<file path="config.mk">
export PLATFORM = asap7
export DESIGN_NAME = mbz_nxm_err_ctl
export DESIGN_NICKNAME = d
export VERILOG_FILES = /design/src/rtl/mbz_nxm_err_ctl.sv
export SDC_FILE = /design/constraint.sdc
export NUM_CORES = 1
export LEC_CHECK = 0
export BUFFER_PORTS_ARGS = -buffer_cell BUFx2_ASAP7_75t_R
export CAP_MARGIN = 20
export CORE_MARGIN = 1.5
export CORE_UTILIZATION = 57
export CORNER = BC
export CTS_BUF_LIST = BUFx8_ASAP7_75t_R
export DETAILED_ROUTE_END_ITERATION = 10
export PLACE_DENSITY_LB_ADDON = 0.2
export SLEW_MARGIN = 10
export SYNTH_ARGS = -nofsm -noshare
export SYNTH_HDL_FRONTEND = slang
export SYNTH_SLANG_ARGS = --single-unit
</file>
<file path="constraint.sdc">
# times in ps, capacitances in fF
create_clock -name clk -period 251 [get_ports clk]
set_input_delay 25.1 -clock clk [delete_from_list [all_inputs] [get_ports clk]]
set_output_delay 25.1 -clock clk [all_outputs]
set_load 0.5 [all_outputs]
</file>
<file path="src/rtl/mbz_nxm_err_ctl.sv">
// Watchdog and error capture for the MBZ core reference path: times each SBUS
// reference, forges the NXM ack/data sequence on timeout, and holds the first error address.
module mbz_nxm_err_ctl #(
  parameter int NSRC      = 4,
  parameter int ADR_W     = 22,
  parameter int TMO_W     = 8,
  parameter int NXM_STEPS = 5,
  localparam int SRC_W    = (NSRC > 1) ? $clog2(NSRC) : 1
) (
  input  logic                 clk,
  input  logic                 RESET,
  input  logic                 MEM_START,
  input  logic [SRC_W-1:0]     RQ_SRC,
  input  logic [ADR_W-1:0]     RQ_ADR,
  input  logic                 RQ_RD,
  input  logic                 RQ_WR,
  input  logic                 ACKN_PULSE,
  input  logic                 DATA_VAL,
  input  logic                 MB_PAR_ODD,
  input  logic                 ADR_PAR_ERR,
  input  logic [TMO_W-1:0]     TMO_LIMIT,
  input  logic [NSRC-1:0]      ERR_CLR,
  input  logic                 ERA_CLR,
  output logic                 CORE_BUSY,
  output logic [NXM_STEPS-1:0] NXM_T,
  output logic                 NXM_ACK,
  output logic                 NXM_DATA_VAL,
  output logic                 LOAD_MB_MAGIC,
  output logic [NSRC-1:0]      NXM_ERR,
  output logic [NSRC-1:0]      PAR_ERR,
  output logic [NSRC-1:0]      APE_ERR,
  output logic [ADR_W-1:0]     ERA,
  output logic [SRC_W-1:0]     ERA_SRC,
  output logic                 ERA_WR,
  output logic                 ERA_VALID,
  output logic                 RQ_OVERRUN
);

  typedef enum logic [1:0] {IDLE, WAIT, NXM, RPW} state_t;

  state_t               state_q, state_d;
  logic [TMO_W-1:0]     cnt_q, cnt_d, lim_q;
  logic [NXM_STEPS-1:0] step_q, step_d;
  logic                 acked_q, acked_d;
  logic                 own_q;
  logic [SRC_W-1:0]     src_q;
  logic [ADR_W-1:0]     adr_q;
  logic                 rd_q, wr_q;
  logic                 tmo, in_ref, par_hit, ape_hit, err_any;
  logic [NSRC-1:0]      src_oh;

  function automatic logic [TMO_W-1:0] sat_inc(input logic [TMO_W-1:0] c);
    return (c == {TMO_W{1'b1}}) ? c : c + 1'b1;
  endfunction

  // T2 is the timeout-compare cycle itself, so it is decoded combinationally
  // and an ACKN arriving in that same cycle cancels it.
  always_comb begin
    state_d = state_q;
    cnt_d   = cnt_q;
    step_d  = step_q;
    acked_d = acked_q;
    tmo     = 1'b0;
    case (state_q)
      IDLE: begin
        if (MEM_START) begin
          state_d = WAIT;
          cnt_d   = '0;
          acked_d = 1'b0;
        end
      end
      WAIT: begin
        cnt_d = sat_inc(cnt_q);
        if (ACKN_PULSE && !acked_q) begin
          cnt_d = '0;
          if (rd_q && wr_q) begin
            state_d = RPW;
          end else if (rd_q) begin
            acked_d = 1'b1;
            if (DATA_VAL) state_d = IDLE;
          end else begin
            state_d = IDLE;
          end
        end else if (acked_q && DATA_VAL) begin
          state_d = IDLE;
        end else if (cnt_q == lim_q) begin
          tmo = 1'b1;
        end
      end
      RPW: begin
        cnt_d = sat_inc(cnt_q);
        if (ACKN_PULSE)           state_d = IDLE;
        else if (cnt_q == lim_q)  tmo = 1'b1;
      end
      NXM: begin
        step_d = step_q << 1;
        if (step_q[NXM_STEPS-1]) begin
          state_d = IDLE;
          step_d  = '0;
        end
      end
      default: state_d = IDLE;
    endcase
    if (tmo) begin
      state_d = NXM;
      step_d  = NXM_STEPS'(2);
    end
  end

  assign in_ref        = (state_q == WAIT) || (state_q == RPW);
  assign par_hit       = in_ref && rd_q && DATA_VAL && !MB_PAR_ODD;
  assign ape_hit       = in_ref && ADR_PAR_ERR;
  assign err_any       = tmo || par_hit || ape_hit;
  assign src_oh        = NSRC'(1) << src_q;
  assign CORE_BUSY     = (state_q != IDLE);
  assign NXM_T         = step_q | NXM_STEPS'(tmo);
  assign NXM_ACK       = tmo;
  assign NXM_DATA_VAL  = step_q[NXM_STEPS-1] && rd_q;
  // Magic is suppressed only when ERA was captured by an earlier reference.
  assign LOAD_MB_MAGIC = (NXM_DATA_VAL || par_hit) && !(ERA_VALID && !own_q);

  always_ff @(posedge clk) begin
    if (RESET) begin
      state_q    <= IDLE;
      cnt_q      <= '0;
      step_q     <= '0;
      acked_q    <= 1'b0;
      own_q      <= 1'b0;
      NXM_ERR    <= '0;
      PAR_ERR    <= '0;
      APE_ERR    <= '0;
      ERA        <= '0;
      ERA_SRC    <= '0;
      ERA_WR     <= 1'b0;
      ERA_VALID  <= 1'b0;
      RQ_OVERRUN <= 1'b0;
    end else begin
      state_q <= state_d;
      cnt_q   <= cnt_d;
      step_q  <= step_d;
      acked_q <= acked_d;
      NXM_ERR <= (NXM_ERR & ~ERR_CLR) | (tmo     ? src_oh : '0);
      PAR_ERR <= (PAR_ERR & ~ERR_CLR) | (par_hit ? src_oh : '0);
      APE_ERR <= (APE_ERR & ~ERR_CLR) | (ape_hit ? src_oh : '0);
      if (MEM_START && state_q != IDLE) RQ_OVERRUN <= 1'b1;
      if (state_q == IDLE && MEM_START) own_q <= 1'b0;
      if (err_any && (!ERA_VALID || ERA_CLR)) begin
        ERA       <= adr_q;
        ERA_SRC   <= src_q;
        ERA_WR    <= wr_q;
        ERA_VALID <= 1'b1;
        own_q     <= 1'b1;
      end else if (ERA_CLR) begin
        ERA_VALID <= 1'b0;
      end
    end
  end

  always_ff @(posedge clk) begin
    if (state_q == IDLE && MEM_START) begin
      src_q <= RQ_SRC;
      adr_q <= RQ_ADR;
      rd_q  <= RQ_RD;
      wr_q  <= RQ_WR;
      lim_q <= (TMO_LIMIT == '0) ? {TMO_W{1'b1}} : TMO_LIMIT;
    end
  end

endmodule
</file>
Word-level counts from Yosys, hierarchy flattened
Cells that the tools add are included.
Widths: inputs -> output; s select.
{"block": "word_totals", "elab_cells": 118, "in_bits": 46, "output_inout_bits": 48, "ff_bits": 90}
{"block": "classes", "muxes": 34, "addsub": 1, "n_eq_ne": 18, "n_bitwise": 8, "shifts": 1, "reduce_logical": 36}
{"cell": "$mux 8", "count": 3}
{"cell": "$pmux 8 s3", "count": 1}
{"cell": "$mux 2", "count": 11}
{"cell": "$reduce_and 5->1", "count": 3}
{"cell": "$logic_and 1x1->1", "count": 13}
{"cell": "$and 4x4->4", "count": 3}
{"cell": "$mux 1", "count": 12}
{"cell": "$mux 4", "count": 3}
{"cell": "$ne 2x2->1 const B", "count": 6}
{"cell": "$ne 3x3->1 const B", "count": 4}
{"cell": "$or 4x4->4", "count": 3}
{"cell": "$reduce_bool 2->1", "count": 5}
{"cell": "$add 8x1->8 const B", "count": 1}
{"cell": "$eq 8x8->1", "count": 1}
{"cell": "$eq 8x8->1 const B", "count": 1}
{"cell": "$logic_not 8->1", "count": 1}
{"cell": "$pmux 2 s4", "count": 1}
{"cell": "$ne 6x6->1 const B", "count": 1}
{"cell": "$logic_not 1->1", "count": 5}
{"cell": "$logic_or 1x1->1", "count": 5}
{"cell": "$mux 5", "count": 1}
{"cell": "$ne 5x5->1 const B", "count": 1}
{"cell": "$or 5x1->5", "count": 1}
{"cell": "$eq 2x2->1 const B", "count": 2}
{"cell": "other kinds (9)", "count": 10}

Longest topological paths before layout
Gate-level depths: netlist of run 1.
{"block": "depth", "depth_word": 9, "depth_mapped": 9, "depth_no_buf": 6}

Least setup slack after synthesis of run 1
No wires, ideal clock.
{"block": "synth_timing", "path_type": "register to register", "start": "register cnt_q[1]", "end": "register ERA_VALID", "required_time_ps": 235.9, "path_buffers": 2, "setup_time_ps": 15.1, "stages_incl_launch_ff": 8, "period_less_slack_ps": 225.9, "t_arrival_ps": 210.8, "slack_ps": 25.1, "cell_sequence": "DFFHQNx1 XOR2x2 OR4x1 OR5x1 BUFx6f NAND2x2 BUFx3 OA21x2"}
{"block": "synth_between", "elab_chain_cells": 9, "word_cells_on_any_way": 11}
{"item": "from (decl)", "line_no": "42", "rtl": "logic [TMO_W-1:0] cnt_q, cnt_d, lim_q;"}
{"item": "from (signal assigned)", "line_no": "139", "rtl": "cnt_q <= cnt_d;"}
{"item": "$eq 8x8->1 (*)", "line_no": "86, 93"}
{"item": "$mux 1 (*)", "line_no": "86, 93"}
{"item": "$mux 1", "line_no": "84", "rtl": "end else if (acked_q && DATA_VAL) begin"}
{"item": "$mux 1", "line_no": "74", "rtl": "if (ACKN_PULSE && !acked_q) begin"}
{"item": "$pmux 1 s2 (*)", "line_no": "64", "rtl": "case (state_q)"}
{"item": "$logic_or 1x1->1 (*) (2 in series)", "line_no": "113", "rtl": "assign err_any = tmo || par_hit || ape_hit;"}
{"item": "$logic_and 1x1->1 (*)", "line_no": "147", "rtl": "if (err_any && (!ERA_VALID || ERA_CLR)) begin"}
{"item": "$mux 1 / $reduce_bool 2->1 (equally long branches)"}
{"item": "to (signal assigned)", "line_no": "135", "rtl": "ERA_VALID <= 1'b0;"}
{"item": "to (signal assigned)", "line_no": "151", "rtl": "ERA_VALID <= 1'b1;"}
{"item": "to (signal assigned)", "line_no": "154", "rtl": "ERA_VALID <= 1'b0;"}
{"item": "to (decl)", "line_no": "35", "rtl": "output logic ERA_VALID,"}
Every way passes the cells marked *; elsewhere a longest branch is shown, timed or not.
A chain may end at the register's enable or synchronous reset.

Worst setup path after layout of run 1
{"block": "layout_timing", "start": "register cnt_q[3]", "end": "output NXM_T[0]"}
{"block": "layout_between", "elab_chain_cells": 6, "word_cells_on_any_way": 7}
{"item": "$eq 8x8->1 (*)", "line_no": "86, 93"}
{"item": "$mux 1 (*)", "line_no": "86, 93"}
{"item": "$mux 1", "line_no": "84"}
{"item": "$mux 1", "line_no": "74"}
{"item": "$pmux 1 s2 (*)", "line_no": "64"}
{"item": "$or 5x1->5 (*)", "line_no": "116", "rtl": "assign NXM_T = step_q | NXM_STEPS'(tmo);"}
{"item": "to (decl)", "line_no": "25", "rtl": "output logic [NXM_STEPS-1:0] NXM_T,"}
Marks and branches as above.

==> qor.yml, run 1 <==
synth_compound_area_share_pct: 23.5
syn-num-nets: 485
peakVddDrop_mv: 10.2
crit_path_end_kind: "output port"
routed_wl_mm: 1.15
period_share_pct: 96.4
area.growth.synth_to_final_pct: 19.6
comb_power_share_pct: 38.0
place_ws_ps: 27.8
synth_top_area_share_pct: 42.7
antenna_cells: 0
multiInputGateArea_um2: 29.4
hold_class: "in2reg"
port_buffers: 93
slowest_stage: "DFFHQNx2"
wl_per_cell_um: 1.81
setup_viol: 0
fillers: 518
powerDensity_nw_per_um2: 29700
status: "finished clean"
wl_m4_um: 119
wl_m2_um: 461
clk_latency_ps: 41
relSlewSlack_pct: 71.7
ys_ff_latch: 89
die_w_um: 13.3
gp_congestion: 0.525
swShare_pct: 32.6
cp_data_required_time_ps: 226
hold_ws_ps: 1.45
dpl.cell_count: 591
final_nets: 605
tns_ps: 0
cts_buffer_depth: 2
postSynthCellCount: 439
grt_pass1_vias: 3956
initialDrtViolationCount: 120
final_common_cell: "BUFx2"
path_cells: "XOR2x2, OR4x1, OR5x2, INVx2, BUFx2"
start_util_pct: 59.0
numCtsBuffers: 9
drive_gt1_share_pct: 43.4
worst_setup_path_start_kind: "flip-flop"
synthTopCellsByArea: "DFFHQNx1 (43%), AOI221x1 (8.7%), AND2x2 (6.0%)"
grt_pass1_wl_mm: 1.88
drcViolationCount: 0
worst_slack_ps: 9.09
htree_levels: 3
dieArea_um2: 178
clkPwrFrac_pct: 17.2
globalRouteOverflowTotal: 0
clock_skew_ps: 2.77
grt_max_degree: 52
cts_root_buf: "BUFx8"
fp-row-count: 37
synthAdderAreaFrac_pct: 0
hold_viol: 0
clock_sinks: 89
ys_seq_area_share_pct: 42.7
critPathMaxFanout: 5
pin_count: 94
first_pass_iters: 4
crit_family: "simple AND/OR/NAND/NOR gates"
slowest_delay_ps: 50
seqPwrFrac_pct: 44.9
tritoncts: "built"
path_class: "reg2out"
fin_cells: 638
path_buf_inv: 2
synth_xor_area_share_pct: 4.51
arrival_ps: 217
leakage_nw: 44.1
p_sw_uw: 702
max_cap_viol_count: 0
dpl.hpwl_um: 856
ys_types: 34
syn-cell-area_um2: 60.8
max_freq_mhz: 4130
yosys.area_share.simple_pct: 20.3
p_int_mw: 1.45
final_max_slew_viol_count: 0
avgViaCountPerCell: 6.44
seq_area_um2: 26.0
final_cell_mix: "BUFx2 (124), DFFHQNx1 (88), INVx1 (60)"
core-area_um2: 103
avgSynthCellArea_um2: 0.138
wl_m3_um: 519
rsz0062_at_grt: "false"
worst_pin_slew_ps: 90.4
ys_warn_count: 1
die_h_um: 13.3
path_clk_slew_ps: 13
power.total_mw: 2.16
fin_crit_ps: 242
yosysTopAreaCell: "DFFHQNx1"
detail-route-antenna-nets: 0
synth_comb_area_leader: "compound AO/OA/AOI/OAI gates"
grt_usage_pct: 8.00
vias: 4111
==> synthesized netlist by cell type (all sizes together) <==
library cell and count:
OR4 7, AOI21 4, AND2 42, NAND2 18, XOR2 9, AND3 7
OAI21 5, OR3 13, AO21 35, NOR3 1, AO32 1, OA21 21
OA211 3, OR2 4, NAND3 1, DFFHQN 89, OAI22 9, NOR2 38
BUF 30, INV 58, AOI221 26, XNOR2 8, OR5 2, OA221 2
AOI211 2, AOI22 1, AND4 3
==> routing by layer <==
metal  vias to the layer above  global-route usage [%]  part of all wire (%)
M4                          49                    3.11                    10
M1                        1701                       -                     -
M6                           0                       0                     0
M5                           0                    3.37                   4.7
M7                           -                       0                     0
M3                         212                    14.7                    45
M2                        2149                    18.2                    40
==> worst register-to-register path, delay by kind of cell, from the launching register on <==
family                 cells  stage delay, ps
AO/OA/AOI/OAI              2              55
XOR/XNOR                   1              23
buffers and inverters      1              18
flip-flops                 1              50
AND/OR/NAND/NOR            2              73
==> timing repair <==
| item | 4_1_cts | 5_1_grt |
|---|---|---|
| setup buffers | 0 | 0 |
| endpoints found under the setup margin | 2 | 2 |
| gates resized for setup | 2 | 1 |
| hold endpoints to repair | 29 | 2 |
| hold buffers | 29 | 2 |
==> state kept, by name (all words and copies together), names as in the netlist <==
signal and count:
src_q 2, PAR_ERR 4, own_q 1, ERA_WR 1
adr_q 22, RQ_OVERRUN 1, APE_ERR 4, lim_q 8
ERA_SRC 2, state_q 2, NXM_ERR 4, step_q 4
wr_q 1, rd_q 1, cnt_q 8, ERA_VALID 1
acked_q 1, ERA 22
==> cells by family (layout without fill, tap and decap cells) <==
group / count (synthesis) / count (layout)
compound gates: 109 / 109
xor+xnor: 17 / 17
buf+inv: 88 / 213
flops: 89 / 89
simple gates: 136 / 136
==> per-stage QoR <==
| step | utilization, % | cell area (um^2) |
|---|---|---|
| finish | 70.6 | 72.7 |
| global route | 70.6 | 72.7 |
| CTS | 70.4 | 72.6 |
| detailed placement | 66.3 | 68.3 |
| global placement | 66.3 | 68.3 |
| floorplan | - | 60.8 |
==> area by class of cell <==
class                           instances  share of cell area (%)
Clock buffer                           10                    2.41
Clock inverter                          6                   0.461
Inverter                               58                    3.53
Multi-Input combinational cell        262                    40.4
Sequential cell                        89                    35.7
Tap cell                               74                    2.97
Timing Repair Buffer                  139                    14.5
==> path summary, 6_finish.rpt <==
kind / end / startpoint / slack, ps / cells after the start
setup / recovery: NXM_T[0] / cnt_q[3] / 9 / 5
hold / removal: lim_q[6] / TMO_LIMIT[6] / 1 / 2
setup reg to reg: ERA[2] / cnt_q[3] / 19 / 6
hold reg to reg: lim_q[3] / lim_q[3] / 42 / 1
==> power groups by stage <==
stage | logic (mW) | registers [mW] | clock network [mW]
6_report | 0.819 | 0.968 | 0.371
5_1_grt | 0.859 | 0.978 | 0.389
4_1_cts | 0.820 | 0.969 | 0.375
3_5_place_dp | 0.807 | 0.985 | 0
3_3_place_gp | 0.799 | 0.984 | 0
2_1_floorplan | 0.743 | 0.947 | 0
Power figures use the tool's default switching activity.
==> run 2, diff against run 1 <==
--- a/config.mk
+++ b/config.mk
@@ -12,7 +12,8 @@
 export CORNER = BC
 export CTS_BUF_LIST = BUFx8_ASAP7_75t_R
 export DETAILED_ROUTE_END_ITERATION = 10
-export PLACE_DENSITY_LB_ADDON = 0.2
+export PLACE_DENSITY_LB_ADDON = 0.05
+export RECOVER_POWER = 100
 export SLEW_MARGIN = 10
 export SYNTH_ARGS = -nofsm -noshare
 export SYNTH_HDL_FRONTEND = slang
==> constraint.sdc (replaced) <==
# times in ps, capacitances in fF
create_clock -name clk -period 251 [get_ports clk]
set_input_delay 12.55 -clock clk [delete_from_list [all_inputs] [get_ports clk]]
set_output_delay 12.55 -clock clk [all_outputs]
set_load 0.5 [all_outputs]
==> run 2 against run 1 <==
Against the previous run: count of clock-buffer cells in the layout shrank 1; critical endpoint is now ERA[11]; first-iteration DRC count shrank 26%; largest cell class unchanged; wire length grew 2.8%; design area grew 4.5%; combinational power grew 1%; global-route usage grew 0.43 points; sequential share of layout area shrank 1.5 points; clock skew grew 0.25 ps.
==> qor.yml, run 2 (synthesis results as in run 1) <==
reg.largest.list: "ERA x22, adr_q x22"
r2r_start: "lim_q[7]"
power.total_mw: 2.19  # +1.7%
numCtsBuffers: 9  # unchanged
grt_max_degree: 52  # unchanged
final_common_cell: "BUFx2"
path_clk_slew_ps: 15  # +2 ps
fin_crit_ps: 243  # +1.17 ps
relSlewSlack_pct: 69.9  # -1.9 points
cp_data_required_time_ps: 280  # +54 ps
start_util_pct: 59.0  # unchanged
die_w_um: 13.3  # unchanged
cts_root_buf: "BUFx8"
status: "finished clean"
path_class: "reg2reg"
tns_ps: 0  # unchanged
globalRouteOverflowTotal: 0  # unchanged
gp_congestion: 0.529  # +0.84%
dpl.hpwl_um: 845  # -1.2%
clock_skew_ps: 3.02  # +0.249 ps
clock_sinks: 89  # unchanged
core-area_um2: 103  # unchanged
final_cell_mix: "BUFx2 (169), DFFHQNx1 (89), INVx1 (57)"
slowest_stage: "OR5x1"
avgViaCountPerCell: 6.36  # -1.3%
reg2regPathDepth: 6  # unchanged
place_ws_ps: 25.9  # -1.91 ps
period_share_pct: 96.8  # +0.46 points
final_max_slew_viol_count: 0  # unchanged
wl_m2_um: 443  # -3.9%
routed_wl_mm: 1.19  # +2.8%
ff2ff_setup_slack_ps: 8  # -11 ps
clk_latency_ps: 42  # about the same
final_nets: 647  # +6.9%
cts_buffer_depth: 2  # unchanged
dieArea_um2: 178  # unchanged
grt_pass1_vias: 4308  # +8.9%
grt_pass1_wl_mm: 1.99  # +5.8%
powerDensity_nw_per_um2: 28900  # -2.7%
die_h_um: 13.3  # unchanged
fin_cells: 680  # +6.6%
critPathMaxFanout: 26  # +21
drive_gt1_share_pct: 47.4  # +3.9 points
peakVddDrop_mv: 9.72  # -4.5%
whs_path_depth: 3  # +1
drcViolationCount: 0  # unchanged
setup_viol: 0  # unchanged
first_pass_iters: 4  # unchanged
dpl.cell_count: 592  # +0.17%
max_cap_viol_count: 0  # unchanged
crit_path_end_kind: "flip-flop"
vias: 4323  # +5.2%
hold_class: "in2reg"
grt_usage_pct: 8.43  # +0.43 points
fp-row-count: 37  # unchanged
slowest_delay_ps: 48  # -3 ps
port_buffers: 93  # unchanged
htree_levels: 3  # unchanged
rsz0062_at_grt: "false"
worst_setup_path_start_kind: "flip-flop"
path_cells: "XOR2x2, OR4x1, OR5x1, AO21x1, BUFx3, AOI221x1"
hp-start: "MEM_START"
tritoncts: "built"
wl_m3_um: 595  # +15%
max_freq_mhz: 4110  # -0.48%
hold_viol: 0  # unchanged
crit_path_start: "lim_q[7]"
pin_count: 94  # unchanged
area.growth.synth_to_final_pct: 24.9
wl_per_cell_um: 1.74  # -3.6%
fin_util_pct: 73.7  # +3.2 points
leakage_nw: 45.8  # +3.9%
arrival_ps: 272  # +55 ps
worst_slack_ps: 7.93  # -1.17 ps
detail-route-antenna-nets: 0  # unchanged
initialDrtViolationCount: 89  # -26%
wl_m4_um: 93  # -22%
worst_pin_slew_ps: 96.4  # +6.02 ps
antenna_cells: 0  # unchanged
[run 2: cell type report]
class,instances,area [um^2]
inverter,58,2.57
multi-input combinational,262,29.3
fill,515,27.1
sequential,89,26.0
tap,74,2.16
timing repair buffer,181,13.5
clock inverter,7,0.889
clock buffer,9,1.57
[run 2: per-stage QoR]
stage               instance area [um^2]  hold WS (ps)
finish                              76.0         0.585
global route                        76.0        0.0961
CTS                                 76.1      0.000503
detailed placement                  68.4          28.0
global placement                    68.4          27.9
floorplan                           60.8          16.1
[run 2: final timing paths]
check | end
worst max-delay path | ERA[11]
worst min-delay path | RQ_OVERRUN
worst max register to register | ERA[11]
worst min register to register | lim_q[3]
[run 2: worst max-delay path, delay by kind of cell (launching register included)]
kind,cells,cell delay [ps]
AND/OR/NAND/NOR,2,74
XOR/XNOR,1,24
flip-flops,1,47
buffers and inverters,1,29
AO/OA/AOI/OAI,2,41
[run 2: report_power, final]
part,internal (mW),switching [mW]
clock,0.183,0.218
sequential,0.820,0.144
combinational,0.451,0.376
[run 2: layer usage]
layer  part of all wire (%)  global-route usage, %  vias to the layer above
M6                        0                      0                        0
M3                       50                   17.1                      200
M4                      7.8                   3.70                       69
M5                      4.5                   2.87                        2
M1                        -                      -                     1784
M2                       37                   17.5                     2268
M7                        0                      0                        -
[run 2: repair_timing]
| action | 4_1_cts | 5_1_grt |
|---|---|---|
| endpoints found under the setup margin | 0 | 2 |
| gates resized for setup | 0 | 1 |
| hold buffers | 72 | 0 |
| hold endpoints to repair | 57 | 0 |
| setup buffers | 0 | 0 |
